File: src/rtl/rv32e_mem_arbiter_pkg.sv
// Shared types for the RV32E instruction/data memory arbiter.
package rv32e_mem_arbiter_pkg;

  typedef enum logic [1:0] {
    ARB_IDLE  = 2'd0,
    ARB_ISSUE = 2'd1,
    ARB_WAIT  = 2'd2
  } arb_state_e;

  typedef enum logic {
    OWN_I = 1'b0,
    OWN_D = 1'b1
  } arb_owner_e;

  // Bits needed to hold values 0..max_val.
  function automatic int unsigned cnt_width(input int unsigned max_val);
    return (max_val < 2) ? 1 : $clog2(max_val + 1);
  endfunction

endpackage

File: src/rtl/rv32e_mem_arbiter_if.sv
// Core-side fetch/load-store ports and downstream bus port of the memory arbiter.
interface rv32e_mem_arbiter_if #(
  parameter int unsigned ADDR_W = 32,
  parameter int unsigned DATA_W = 32
);
  localparam int unsigned BE_W = DATA_W / 8;

  logic              i_req;
  logic [ADDR_W-1:0] i_addr;
  logic              i_gnt;
  logic              i_rvalid;
  logic [DATA_W-1:0] i_rdata;
  logic              i_err;

  logic              d_req;
  logic              d_we;
  logic [ADDR_W-1:0] d_addr;
  logic [DATA_W-1:0] d_wdata;
  logic [BE_W-1:0]   d_be;
  logic              d_gnt;
  logic              d_rvalid;
  logic [DATA_W-1:0] d_rdata;
  logic              d_err;

  logic              bus_req;
  logic              bus_we;
  logic [ADDR_W-1:0] bus_addr;
  logic [DATA_W-1:0] bus_wdata;
  logic [BE_W-1:0]   bus_be;
  logic              bus_ready;
  logic              bus_rvalid;
  logic [DATA_W-1:0] bus_rdata;

  // Arbiter view: it masters the downstream bus.
  modport master (
    input  i_req, i_addr, d_req, d_we, d_addr, d_wdata, d_be,
           bus_ready, bus_rvalid, bus_rdata,
    output i_gnt, i_rvalid, i_rdata, i_err,
           d_gnt, d_rvalid, d_rdata, d_err,
           bus_req, bus_we, bus_addr, bus_wdata, bus_be
  );

  // Environment view: core requesters and downstream memory.
  modport slave (
    output i_req, i_addr, d_req, d_we, d_addr, d_wdata, d_be,
           bus_ready, bus_rvalid, bus_rdata,
    input  i_gnt, i_rvalid, i_rdata, i_err,
           d_gnt, d_rvalid, d_rdata, d_err,
           bus_req, bus_we, bus_addr, bus_wdata, bus_be
  );

endinterface

File: src/rtl/rv32e_mem_arbiter_prio.sv
// Data-over-instruction priority select with a starvation guard for fetches.
module rv32e_arb_prio
  import rv32e_mem_arbiter_pkg::*;
#(
  parameter int unsigned STARVE_LIMIT = 4
) (
  input  logic clk,
  input  logic rst_n,
  input  logic i_req,
  input  logic d_req,
  input  logic arb_en,
  output logic win_i,
  output logic win_d
);

  localparam int unsigned SC_W = cnt_width(STARVE_LIMIT);

  logic [SC_W-1:0] starve_cnt;
  logic            d_first;

  assign d_first = d_req && (starve_cnt < SC_W'(STARVE_LIMIT));

  always_comb begin
    win_i = 1'b0;
    win_d = 1'b0;
    if (arb_en) begin
      if (d_first)    win_d = 1'b1;
      else if (i_req) win_i = 1'b1;
      else if (d_req) win_d = 1'b1;
    end
  end

  // Counts data wins over a waiting fetch; saturates at the limit.
  always_ff @(posedge clk or negedge rst_n) begin
    if (!rst_n) begin
      starve_cnt <= '0;
    end else if (win_i) begin
      starve_cnt <= '0;
    end else if (win_d && i_req && (starve_cnt != SC_W'(STARVE_LIMIT))) begin
      starve_cnt <= starve_cnt + 1'b1;
    end
  end

endmodule

File: src/rtl/rv32e_mem_arbiter.sv
// Shares one single-ported bus between RV32E fetch and load/store ports, one transaction in flight.
// Optional WAIT timeout response enabled by defining RV32E_MEM_ARB_TIMEOUT_EN.
module rv32e_mem_arbiter
  import rv32e_mem_arbiter_pkg::*;
#(
  parameter int unsigned ADDR_W         = 32,
  parameter int unsigned DATA_W         = 32,
  parameter int unsigned STARVE_LIMIT   = 4,
  parameter int unsigned TIMEOUT_CYCLES = 255
) (
  input  logic                clk,
  input  logic                rst_n,
  rv32e_mem_arbiter_if.master mif,
  output logic                busy
);

  localparam int unsigned BE_W = DATA_W / 8;

  arb_state_e        state;
  arb_owner_e        owner;
  logic              we_q;
  logic [ADDR_W-1:0] addr_q;
  logic [DATA_W-1:0] wdata_q;
  logic [BE_W-1:0]   be_q;

  logic resp;
  logic timeout;
  logic arb_en;
  logic win_i;
  logic win_d;

  assign resp   = (state == ARB_WAIT) && mif.bus_rvalid;
  assign arb_en = rst_n && ((state == ARB_IDLE) || resp);

  rv32e_arb_prio #(
    .STARVE_LIMIT(STARVE_LIMIT)
  ) u_prio (
    .clk   (clk),
    .rst_n (rst_n),
    .i_req (mif.i_req),
    .d_req (mif.d_req),
    .arb_en(arb_en),
    .win_i (win_i),
    .win_d (win_d)
  );

`ifdef RV32E_MEM_ARB_TIMEOUT_EN
  localparam int unsigned TW = cnt_width(TIMEOUT_CYCLES);

  logic [TW-1:0] tmo_cnt;

  // Fires on the TIMEOUT_CYCLES-th WAIT cycle that sees no response.
  assign timeout = (state == ARB_WAIT) && !mif.bus_rvalid &&
                   (tmo_cnt == TW'(TIMEOUT_CYCLES - 1));

  always_ff @(posedge clk or negedge rst_n) begin
    if (!rst_n) begin
      tmo_cnt <= '0;
    end else if (state != ARB_WAIT) begin
      tmo_cnt <= '0;
    end else if (!mif.bus_rvalid && !timeout) begin
      tmo_cnt <= tmo_cnt + 1'b1;
    end
  end
`else
  assign timeout = 1'b0;
`endif

  always_ff @(posedge clk or negedge rst_n) begin
    if (!rst_n) begin
      state   <= ARB_IDLE;
      owner   <= OWN_I;
      we_q    <= 1'b0;
      addr_q  <= '0;
      wdata_q <= '0;
      be_q    <= '0;
    end else begin
      case (state)
        ARB_ISSUE: begin
          if (mif.bus_ready) state <= ARB_WAIT;
        end
        ARB_IDLE, ARB_WAIT: begin
          // Winners only exist in IDLE or on a WAIT response, so one capture path serves both.
          if (win_i || win_d) begin
            state   <= ARB_ISSUE;
            owner   <= win_d ? OWN_D : OWN_I;
            we_q    <= win_d && mif.d_we;
            addr_q  <= win_d ? mif.d_addr : mif.i_addr;
            wdata_q <= win_d ? mif.d_wdata : '0;
            be_q    <= win_d ? mif.d_be : '1;
          end else if (resp || timeout) begin
            state <= ARB_IDLE;
          end
        end
        default: state <= ARB_IDLE;
      endcase
    end
  end

  assign mif.i_gnt     = win_i;
  assign mif.d_gnt     = win_d;

  assign mif.i_rvalid  = (resp || timeout) && (owner == OWN_I);
  assign mif.d_rvalid  = (resp || timeout) && (owner == OWN_D);
  assign mif.i_rdata   = (resp && (owner == OWN_I)) ? mif.bus_rdata : '0;
  assign mif.d_rdata   = (resp && (owner == OWN_D)) ? mif.bus_rdata : '0;
  assign mif.i_err     = timeout && (owner == OWN_I);
  assign mif.d_err     = timeout && (owner == OWN_D);

  assign mif.bus_req   = (state == ARB_ISSUE);
  assign mif.bus_we    = we_q;
  assign mif.bus_addr  = addr_q;
  assign mif.bus_wdata = wdata_q;
  assign mif.bus_be    = be_q;

  assign busy          = (state != ARB_IDLE);

endmodule

File: src/flat_wrapper.sv
// flat-port wrapper written by rule: the top's interface ports become plain ports
module rv32e_mem_arbiter_flat import rv32e_mem_arbiter_pkg::*;
#(
  parameter int unsigned ADDR_W         = 32,
  parameter int unsigned DATA_W         = 32,
  parameter int unsigned STARVE_LIMIT   = 4,
  parameter int unsigned TIMEOUT_CYCLES = 255
)
  (clk, rst_n, busy, mif_i_req, mif_i_addr, mif_d_req, mif_d_we, mif_d_addr, mif_d_wdata, mif_d_be, mif_bus_ready, mif_bus_rvalid, mif_bus_rdata, mif_i_gnt, mif_i_rvalid, mif_i_rdata, mif_i_err, mif_d_gnt, mif_d_rvalid, mif_d_rdata, mif_d_err, mif_bus_req, mif_bus_we, mif_bus_addr, mif_bus_wdata, mif_bus_be);
  rv32e_mem_arbiter_if #(.ADDR_W(ADDR_W), .DATA_W(DATA_W)) mif_i ();
  input  logic clk;
  input  logic rst_n;
  output logic busy;
  input wire logic [$bits(mif_i.i_req)-1:0] mif_i_req;
  input wire logic [$bits(mif_i.i_addr)-1:0] mif_i_addr;
  input wire logic [$bits(mif_i.d_req)-1:0] mif_d_req;
  input wire logic [$bits(mif_i.d_we)-1:0] mif_d_we;
  input wire logic [$bits(mif_i.d_addr)-1:0] mif_d_addr;
  input wire logic [$bits(mif_i.d_wdata)-1:0] mif_d_wdata;
  input wire logic [$bits(mif_i.d_be)-1:0] mif_d_be;
  input wire logic [$bits(mif_i.bus_ready)-1:0] mif_bus_ready;
  input wire logic [$bits(mif_i.bus_rvalid)-1:0] mif_bus_rvalid;
  input wire logic [$bits(mif_i.bus_rdata)-1:0] mif_bus_rdata;
  output wire logic [$bits(mif_i.i_gnt)-1:0] mif_i_gnt;
  output wire logic [$bits(mif_i.i_rvalid)-1:0] mif_i_rvalid;
  output wire logic [$bits(mif_i.i_rdata)-1:0] mif_i_rdata;
  output wire logic [$bits(mif_i.i_err)-1:0] mif_i_err;
  output wire logic [$bits(mif_i.d_gnt)-1:0] mif_d_gnt;
  output wire logic [$bits(mif_i.d_rvalid)-1:0] mif_d_rvalid;
  output wire logic [$bits(mif_i.d_rdata)-1:0] mif_d_rdata;
  output wire logic [$bits(mif_i.d_err)-1:0] mif_d_err;
  output wire logic [$bits(mif_i.bus_req)-1:0] mif_bus_req;
  output wire logic [$bits(mif_i.bus_we)-1:0] mif_bus_we;
  output wire logic [$bits(mif_i.bus_addr)-1:0] mif_bus_addr;
  output wire logic [$bits(mif_i.bus_wdata)-1:0] mif_bus_wdata;
  output wire logic [$bits(mif_i.bus_be)-1:0] mif_bus_be;
  assign mif_i.i_req = mif_i_req;
  assign mif_i.i_addr = mif_i_addr;
  assign mif_i.d_req = mif_d_req;
  assign mif_i.d_we = mif_d_we;
  assign mif_i.d_addr = mif_d_addr;
  assign mif_i.d_wdata = mif_d_wdata;
  assign mif_i.d_be = mif_d_be;
  assign mif_i.bus_ready = mif_bus_ready;
  assign mif_i.bus_rvalid = mif_bus_rvalid;
  assign mif_i.bus_rdata = mif_bus_rdata;
  assign mif_i_gnt = mif_i.i_gnt;
  assign mif_i_rvalid = mif_i.i_rvalid;
  assign mif_i_rdata = mif_i.i_rdata;
  assign mif_i_err = mif_i.i_err;
  assign mif_d_gnt = mif_i.d_gnt;
  assign mif_d_rvalid = mif_i.d_rvalid;
  assign mif_d_rdata = mif_i.d_rdata;
  assign mif_d_err = mif_i.d_err;
  assign mif_bus_req = mif_i.bus_req;
  assign mif_bus_we = mif_i.bus_we;
  assign mif_bus_addr = mif_i.bus_addr;
  assign mif_bus_wdata = mif_i.bus_wdata;
  assign mif_bus_be = mif_i.bus_be;
  rv32e_mem_arbiter #(.ADDR_W(ADDR_W), .DATA_W(DATA_W), .STARVE_LIMIT(STARVE_LIMIT), .TIMEOUT_CYCLES(TIMEOUT_CYCLES)) u_core (.clk(clk), .rst_n(rst_n), .mif(mif_i), .busy(busy));
endmodule
File: config.mk
export PLATFORM = asap7
export DESIGN_NAME = rv32e_mem_arbiter_flat
export DESIGN_NICKNAME = d
export VERILOG_FILES = /design/src/rtl/rv32e_mem_arbiter_pkg.sv /design/src/rtl/rv32e_mem_arbiter_if.sv /design/src/rtl/rv32e_mem_arbiter_prio.sv /design/src/rtl/rv32e_mem_arbiter.sv /design/src/flat_wrapper.sv
export SDC_FILE = /design/constraint.sdc
export NUM_CORES = 1
export LEC_CHECK = 0
export BUFFER_PORTS_ARGS = -buffer_cell BUFx2_ASAP7_75t_R
export CAP_MARGIN = 20
export CORE_ASPECT_RATIO = 0.5
export CORE_MARGIN = 1
export CORE_UTILIZATION = 36
export CORNER = BC
export CTS_CLUSTER_DIAMETER = 25
export DETAILED_ROUTE_END_ITERATION = 10
export HOLD_SLACK_MARGIN = 5.0
export MAX_ROUTING_LAYER = M5
export PLACE_DENSITY = 0.71
export REMOVE_ABC_BUFFERS = 1
export SLEW_MARGIN = 20
export SYNTH_ARGS = -nofsm -noshare
export SYNTH_HDL_FRONTEND = slang
export SYNTH_SLANG_ARGS = --single-unit
File: constraint.sdc
# times in ps, capacitances in fF
create_clock -name clk -period 185 [get_ports clk]
set_input_delay 9.25 -clock clk [delete_from_list [all_inputs] [get_ports clk]]
set_output_delay 9.25 -clock clk [all_outputs]
set_load 5 [all_outputs]
==> results of run 1 <==
==> cells in the final DEF (no fill, tap or decap), drive strengths merged, types with 2 or more instances in the layout <==
cell       Yosys  routed
BUF           38     525
INV           80      84
DFFASRHQN     75      75
TIEHI          1      75
AND2          65      65
AO21          36      36
NAND2         35      35
OA211         34      34
OA21          33      33
AO22          33      33
AND3           4       4
OAI21          4       4
AOI22          4       4
AND4           3       3
TIELO          1       2
==> final cells by class <==
| cell class | instances | share of cell area (%) |
|---|---|---|
| Clock buffer | 12 | 1.39 |
| Clock inverter | 4 | 0.313 |
| Inverter | 80 | 3.14 |
| Multi-Input combinational cell | 253 | 24.0 |
| Sequential cell | 75 | 25.4 |
| Tap cell | 66 | 1.72 |
| Tie cell | 77 | 3.01 |
| Timing Repair Buffer | 513 | 41.0 |
==> final timing paths <==
path / slack (ps) / endpoint
max: -18 / mif_i_rdata[22]
min: 6 / u_core.mif.bus_be[2]
max reg2reg: -17 / u_core.mif.bus_addr[4]
min reg2reg: 41 / u_core.mif.bus_be[1]
max in group asynchronous: 125 / u_core.mif.bus_wdata[14]
min in group asynchronous: 9 / u_core.mif.bus_addr[6]
==> metal layers <==
layer  vias up  GRT usage [%]  share of wire (%)
M5           0           4.84                7.3
M1        2499              -                  -
M2        3436           18.2                 31
M7           -              -                  0
M6           0              -                  0
M3         514           22.4                 50
M4         181           5.09                 12
==> cell families after synthesis <==
kind of cell / count (synthesis)
and+or+nand+nor: 109
buffers and inverters: 118
DFF: 75
AOI/OAI and AO/OA: 144
other: 2
==> per-stage QoR <==
stage	hold WS [ps]	cell area, um2	cells
floorplan	-7.65	60.9	485
global placement	18.9	85.0	847
detailed placement	18.9	85.0	847
CTS	-3.70	104	1044
global route	5.84	112	1080
finish	6.01	112	1080
==> what timing repair did <==
action	CTS	global route
hold endpoints to repair	150	26
pin swaps	2	7
endpoints found under the setup margin	68	111
gates resized for setup	144	154
setup buffers	5	12
gates cloned	2	11
hold buffers	175	13
==> flip-flops by register name (all words and copies together), names as in the netlist <==
name                      flops
u_core.mif.bus_addr          32
u_core.mif.bus_wdata         32
u_core.mif.bus_be             4
u_core.u_prio.starve_cnt      3
u_core.state                  2
u_core.mif.bus_we             1
u_core.owner                  1
==> worst max-delay path, cell delays in order (launching register included) <==
cell         delay (ps)
DFFASRHQNx1          43
BUFx3                17
AND4x2               32
BUFx6f               18
AND2x2               17
BUFx4f               15
==> power breakdown <==
| part | switching [W] | internal (W) |
|---|---|---|
| Combinational | 0.000903 | 0.000830 |
| Sequential | 0.000150 | 0.000869 |
| Clock | 0.000229 | 0.000227 |
==> flow_summary.ini, run 1 <==
[sta]
clock.fmax_mhz = 4930
finClkSkew_ps = 2.81
finalSetupViolCount = 131
rsz0062_at_grt = true
fin_setup_tns_ps = -1569
tightest_slew_ps = 144
finalCritPeriodShare_pct = 110
slew_viol_final = 0
setup_ws_ps = -17.8
slew_headroom_pct = 55.0
finalHoldViolations = 0
post-route-min-period_ps = 203

[power]
ir_worst_vdd_mv = 8.73
power_density_nw_per_um2 = 28700
totalPowerFinal_w = 0.00321
power.leakage_nw = 70.8

[logic_synthesis]
ys_top_cells_by_area = DFFASRHQNx1, AND2x2, OA211x2, AO22x1, INVx1
yosysMostFrequentCell = INVx1
ys_ff_latch = 75
seq_area_frac_synth_pct = 46.8
synth_common_cells = INVx1, DFFASRHQNx1, AND2x2
synth.top_cell.area_share_pct = 46.8
synth.distinct_cells = 23
synth_ff_type = DFFASRHQNx1
synth.largest_area_cell = DFFASRHQNx1
avgSynthCellArea_um2 = 0.136
syn-cell-area_um2 = 60.8
synth_comb_area_leader = compound AO/OA/AOI/OAI gates
async_flop_share_pct = 100
synth_compound_area_share_pct = 26.2
ys_warn_count = 1
synth-simple-area-share_pct = 15.8
syn_inst = 448
synth_fa_ha_area_share_pct = 0
synth-xor-area-share_pct = 0

[die]
fp.dieH_um = 11.2
initial_core_util_pct = 37.2
rows = 33
die_w_um = 20.4
die-area_um2 = 228
fp.coreArea_um2 = 163
ios = 280

[final_layout]
drive_gt1_share_pct = 69.4
nFillCells = 720
n_antenna_cell = 0
multi_input_area_um2 = 26.8
final_util_pct = 68.6
syn_to_final_growth_pct = 84.2
regArea_um2 = 28.4
num-nets-final = 1148

[worst_setup_path]
cp-end-kind = primary output
startpoint_type = flip-flop
critical_path_class = reg2out
cp_max_fo = 12
reg2reg_depth = 9
crit_arrival_ps = 194
crit_start = u_core.state[0]
cp.required_ps = 176
r2r-start = u_core.state[1]

[hold_path]
hold_class = in2reg
hp-start = mif_d_be[2]
holdPathStages = 6

[clock_network]
clk_pin_slew_worst_paths_ps = 18
cts_tree = done
root_buffer = BUFx4
clk_latency_ps = 47
numCtsBuffers = 9
cts_sinks = 75
clockBufferDepth = 2
htree_num_levels = 3

[place]
dpl_worst_slack_ps = 10.1
dpl.hpwl_um = 1390
gp_congestion = 0.732
io_buffers = 277

[drt]
dr.pass1.iters = 3
drtIter0Drc = 103
wl_m3_um = 1070
drt-m2-wl_um = 656
via_count = 6630
ant_nets = 0
drt-total-wl_um = 2140
drc_errors = 0
wl_per_cell_um = 1.98
wl_m4_um = 252
viasPerCell = 6.14

[status]
violations = negative setup slack
status = complete, but fails checks

[global_routing]
grt_max_degree = 76
grt_pass1_vias = 6426
grt_first_pass_wirelength_um = 2980
grt_usage_pct = 13.5
grt_overflow = 0

[job]
maxCapViolations = 0
(Power assumes the default switching activity.)
==> run 2, diff against run 1 <==
- CTS_CLUSTER_SIZE: unset -> 8
- SKIP_CTS_REPAIR_TIMING: unset -> 1
==> run 2 against run 1 <==
  * Largest cell class unchanged
  * The flow finishes with violations (negative hold slack, negative setup slack)
  * Highest routed layer unchanged
  * Cell area shrank 6.1%
  * Sequential share of layout area grew 1.6 points
  * Critical path type unchanged
  * Non-clock buffer count shrank 30
==> flow_summary.ini, run 2 (synthesized netlist as in run 1, its figures left out) <==
[status]
status = complete, but fails checks
violations = negative hold slack, negative setup slack

[drt]
top_layer = M5
dr.pass1.iters = 4
ant_nets = 0
drt-m2-wl_um = 604
wl_m4_um = 229
viasPerCell = 6.07
drt-total-wl_um = 1950
drtIter0Drc = 129
drc_errors = 0
via_count = 6375
wl_per_cell_um = 1.86
wl_m3_um = 947

[clock_network]
htree_num_levels = 3
clk_latency_ps = 47
clockBufferDepth = 2
clk_pin_slew_worst_paths_ps = 18
cts_sinks = 75
root_buffer = BUFx4
cts_tree = done
numCtsBuffers = 9

[die]
initial_core_util_pct = 37.2
fp.coreArea_um2 = 163
die-area_um2 = 228
rows = 33
ios = 280
die_w_um = 20.4
fp.dieH_um = 11.2

[final_layout]
final_util_pct = 64.4
syn_to_final_growth_pct = 73.0
n_antenna_cell = 0
nFillCells = 786
num-nets-final = 1118
final_common_cell = BUFx2
layout_common_cells = BUFx2, INVx1, DFFASRHQNx1, TIEHIx1, AND2x2
drive_gt1_share_pct = 65.0

[worst_setup_path]
critical_path_class = reg2out
cp.required_ps = 176
cp_top_family = compound AO/OA/AOI/OAI gates
r2r-start = u_core.state[1]
cp_max_fo = 3
critPathMaxStageDelay_ps = 47
r2r_slack_ps = -14
reg2reg_to = u_core.mif.bus_addr[9]
slowest_stage = DFFASRHQNx1
reg2reg_depth = 7
path_cells = BUFx3 > OA211x2 > OA211x2 > BUFx6f > BUFx6f
cp-end-kind = primary output
crit_arrival_ps = 198
crit_buf_inv = 3
startpoint_type = flip-flop

[sta]
slew_viol_final = 0
fin_setup_tns_ps = -1371
whs_ps = -2.76
finalHoldViolations = 12
finalSetupViolCount = 127
setup_ws_ps = -22.0
finalCritPeriodShare_pct = 112
tightest_slew_ps = 107
rsz0062_at_grt = true
slew_headroom_pct = 66.5
clock.fmax_mhz = 4830
finClkSkew_ps = 2.67
post-route-min-period_ps = 207

[global_routing]
grt_usage_pct = 11.8
grt_first_pass_wirelength_um = 2590
grt_pass1_vias = 5448
grt_max_degree = 76
grt_overflow = 0

[hold_path]
hp-start = mif_d_wdata[31]
holdPathStages = 4
hold_class = in2reg
holdPathEnd = u_core.mif.bus_wdata[31]

[place]
gp_congestion = 0.732
io_buffers = 277
dpl.hpwl_um = 1390

[power]
ir_worst_vdd_mv = 8.70
power_density_nw_per_um2 = 28600
power.leakage_nw = 61.1

[job]
maxCapViolations = 0
run 2: cell types whose count changed in the layout (fill, tap and decap cells not counted):
cell	before	now
BUFx6f	89	47
BUFx4f	2	22
AO22x1	10	29
AO22x2	23	4
NAND2x1	19	34
NAND2x2	16	1
BUFx12f	9	1
BUFx2	396	390
BUFx3	17	21
BUFx10	0	1
BUFx5	0	1
run 2: layout make-up:
class	instances	area, um2	area share (%)
repair buffers	483	40.3	38.3
flip-flops and latches	75	28.4	27.1
multi-input cells	253	25.7	24.4
inverters	80	3.51	3.34
tie cells	77	3.37	3.20
well taps	66	1.92	1.83
clock buffers	12	1.56	1.48
clock inverters	4	0.350	0.333
run 2: per-layer routing:
metal / GRT usage, % / vias to the layer above
M6: - / 0
M7: - / -
M2: 17.5 / 3265
M5: 5.15 / 0
M4: 4.44 / 191
M1: - / 2439
M3: 17.6 / 480
run 2: power breakdown:
group          leakage [nW]  switching [W]  internal [W]  total (W)
logic                  50.9       0.000852      0.000700    0.00155
registers              8.72       0.000130      0.000869   0.000999
clock network          1.55       0.000228      0.000227   0.000454
total                  61.1        0.00121       0.00180    0.00301
run 2: how the worst max path moves through the flow:
| stage | start | end | slack, ps | cells after the start |
|---|---|---|---|---|
| 2_1_floorplan | u_core.state[0] | u_core.mif.bus_addr[0] | -129 | 4 |
| 3_3_place_gp | u_core.state[1] | u_core.mif.bus_addr[9] | 11 | 5 |
| 3_5_place_dp | u_core.state[1] | u_core.mif.bus_addr[12] | 10 | 5 |
| 4_1_cts | u_core.state[1] | mif_i_rdata[22] | -32 | 5 |
| 5_1_grt | u_core.state[1] | mif_d_gnt | -25 | 5 |
| 6_report | u_core.state[1] | mif_d_gnt | -22 | 5 |
run 2: metrics by stage:
| step | power [W] | setup slack, ps | instances | area, um2 | hold WS, ps |
|---|---|---|---|---|---|
| 3_5_place_dp | 0.00241 | 10.1 | 847 | 85.0 | 18.9 |
| 4_1_cts | 0.00286 | -32.4 | 863 | 86.9 | -33.1 |
| 2_1_floorplan | 0.00198 | -129 | 485 | 60.9 | -7.65 |
| 5_1_grt | 0.00309 | -25.4 | 1050 | 105 | -4.12 |
| 6_report | 0.00301 | -22.0 | 1050 | 105 | -2.76 |
| 3_3_place_gp | 0.00240 | 10.9 | 847 | 85.0 | 18.9 |
run 2: worst reg2reg max path: cells and delay by family (launching register included):
family,cells,stage delay (ps)
flops,1,47
compound gates,3,54
buf+inv,3,63
simple gates,1,23
==> run 3, diff against run 2 <==
- CORE_ASPECT_RATIO: 0.5 -> 1.2
- CTS_CLUSTER_SIZE: 8 -> unset
- GPL_ROUTABILITY_DRIVEN: unset -> 1
==> run 3 against run 2 <==
  * The run ends with negative setup slack unresolved
  * Cell count increased by 4.1%
  * Via count increased by 3.5%
  * Global-route usage increased by 0.20 points
  * Setup slack got worse by 1.4 ps
  * Critical path depth decreased by 1
  * Sequential power about the same
  * Highest routed layer unchanged
==> flow_summary.ini, run 3 (synthesized netlist as in run 1, its figures left out) <==
[status]
status = complete, but fails checks
violations = negative setup slack

[power]
power.leakage_nw = 58.4
ir_worst_vdd_mv = 6.46
power_density_nw_per_um2 = 28300

[hold_path]
hp-start = mif_d_wdata[8]
hold_class = in2reg

[die]
die_w_um = 13.9
initial_core_util_pct = 36.6
ios = 280
fp.dieH_um = 16.2
fp.coreArea_um2 = 166
rows = 52
die-area_um2 = 225

[final_layout]
num-nets-final = 1123
drive_gt1_share_pct = 65.4
final-instance-count-excl-fill = 1093
final_common_cell = BUFx2
nFillCells = 751
final_area_um2 = 105
layout_common_cells = BUFx2, INVx1, DFFASRHQNx1, TIEHIx1, AND2x2
n_antenna_cell = 0
final_util_pct = 63.3
syn_to_final_growth_pct = 73.1

[worst_setup_path]
cp-end-kind = primary output
r2r-start = u_core.state[1]
cp_max_fo = 11
crit_start = u_core.state[1]
critical_path_class = reg2out
startpoint_type = flip-flop
crit_arrival_ps = 199
cp.required_ps = 176

[global_routing]
grt_max_degree = 76
use_m4_pct = 5.82
grt_busiest_layer = M2
m3_usage_pct = 16.7
grt_overflow = 0
grt_usage_pct = 12.0
grt_first_pass_wirelength_um = 2660
grt_use_m2_pct = 19.7
grt_pass1_vias = 5461

[place]
gp_congestion = 0.692
io_buffers = 277
dp_cells = 881
dpl.hpwl_um = 1390
place_area_um2 = 85.9

[clock_network]
cts_tree = done
cts_sinks = 75
htree_num_levels = 3
clk_pin_slew_worst_paths_ps = 19
numCtsBuffers = 9
root_buffer = BUFx4
clk_latency_ps = 47
clockBufferDepth = 2

[drt]
drt-total-wl_um = 2060
wl_per_cell_um = 1.88
viasPerCell = 6.04
via_count = 6600
drc_errors = 0
ant_nets = 0
dr.pass1.iters = 4
drtIter0Drc = 92

[sta]
whs_ps = 0.228
setup_ws_ps = -23.4
rsz0062_at_grt = true
clock.fmax_mhz = 4800
finClkSkew_ps = 2.86
slew_viol_final = 0
fin_setup_tns_ps = -1542
tightest_slew_ps = 124
finalSetupViolCount = 100
finalHoldViolations = 0
finalCritPeriodShare_pct = 113
post-route-min-period_ps = 208
slew_headroom_pct = 61.2

[job]
maxCapViolations = 0
## run 3: cell count changes in the layout (fill, tap and decap cells not counted), sizes merged
cell,delta
BUF,+3
CKINVDC,+1
INV,+1
## run 3: area by class of cell
type	count	area, um2	share of cell area [%]
tie cells	77	3.37	3.20
well taps	104	3.03	2.88
clock inverters	6	0.773	0.735
inverters	80	3.51	3.34
flip-flops and latches	75	28.4	27.0
clock buffers	10	1.09	1.04
multi-input cells	253	25.7	24.4
repair buffers	488	39.3	37.4
## run 3: worst paths after layout
path | cells after the start | slack (ps) | to
max in group asynchronous | 5 | 135 | u_core.mif.bus_addr[8]
min | 4 | 0.2 | u_core.mif.bus_wdata[8]
max reg2reg | 7 | -9 | u_core.mif.bus_wdata[7]
min in group asynchronous | 4 | 1 | u_core.mif.bus_addr[20]
max | 4 | -23 | mif_d_gnt
min reg2reg | 1 | 41 | u_core.mif.bus_be[2]
## run 3: report_power, final
group | internal [W] | switching, W
sequential | 0.000869 | 0.000135
clock | 0.000164 | 0.000238
combinational | 0.000705 | 0.000868
## run 3: critical path: stages (launching register included)
cell and delay, ps:
DFFASRHQNx1 51, OA211x2 31, OA211x2 34, BUFx6f 18, BUFx6f 16
## run 3: through the flow
step	power, W	setup WS (ps)
6_report	0.00298	-23.4
5_1_grt	0.00306	-31.1
4_1_cts	0.00281	-37.0
3_5_place_dp	0.00241	7.31
3_3_place_gp	0.00240	10.2
2_1_floorplan	0.00198	-129
## run 3: layer usage
metal | up-vias | wire, um | part of all wire [%]
M7 | - | 0 | 0
M6 | 0 | 0 | 0
M5 | 0 | 93 | 4.5
M4 | 106 | 321 | 16
M3 | 661 | 965 | 47
M2 | 3384 | 680 | 33
M1 | 2449 | - | -
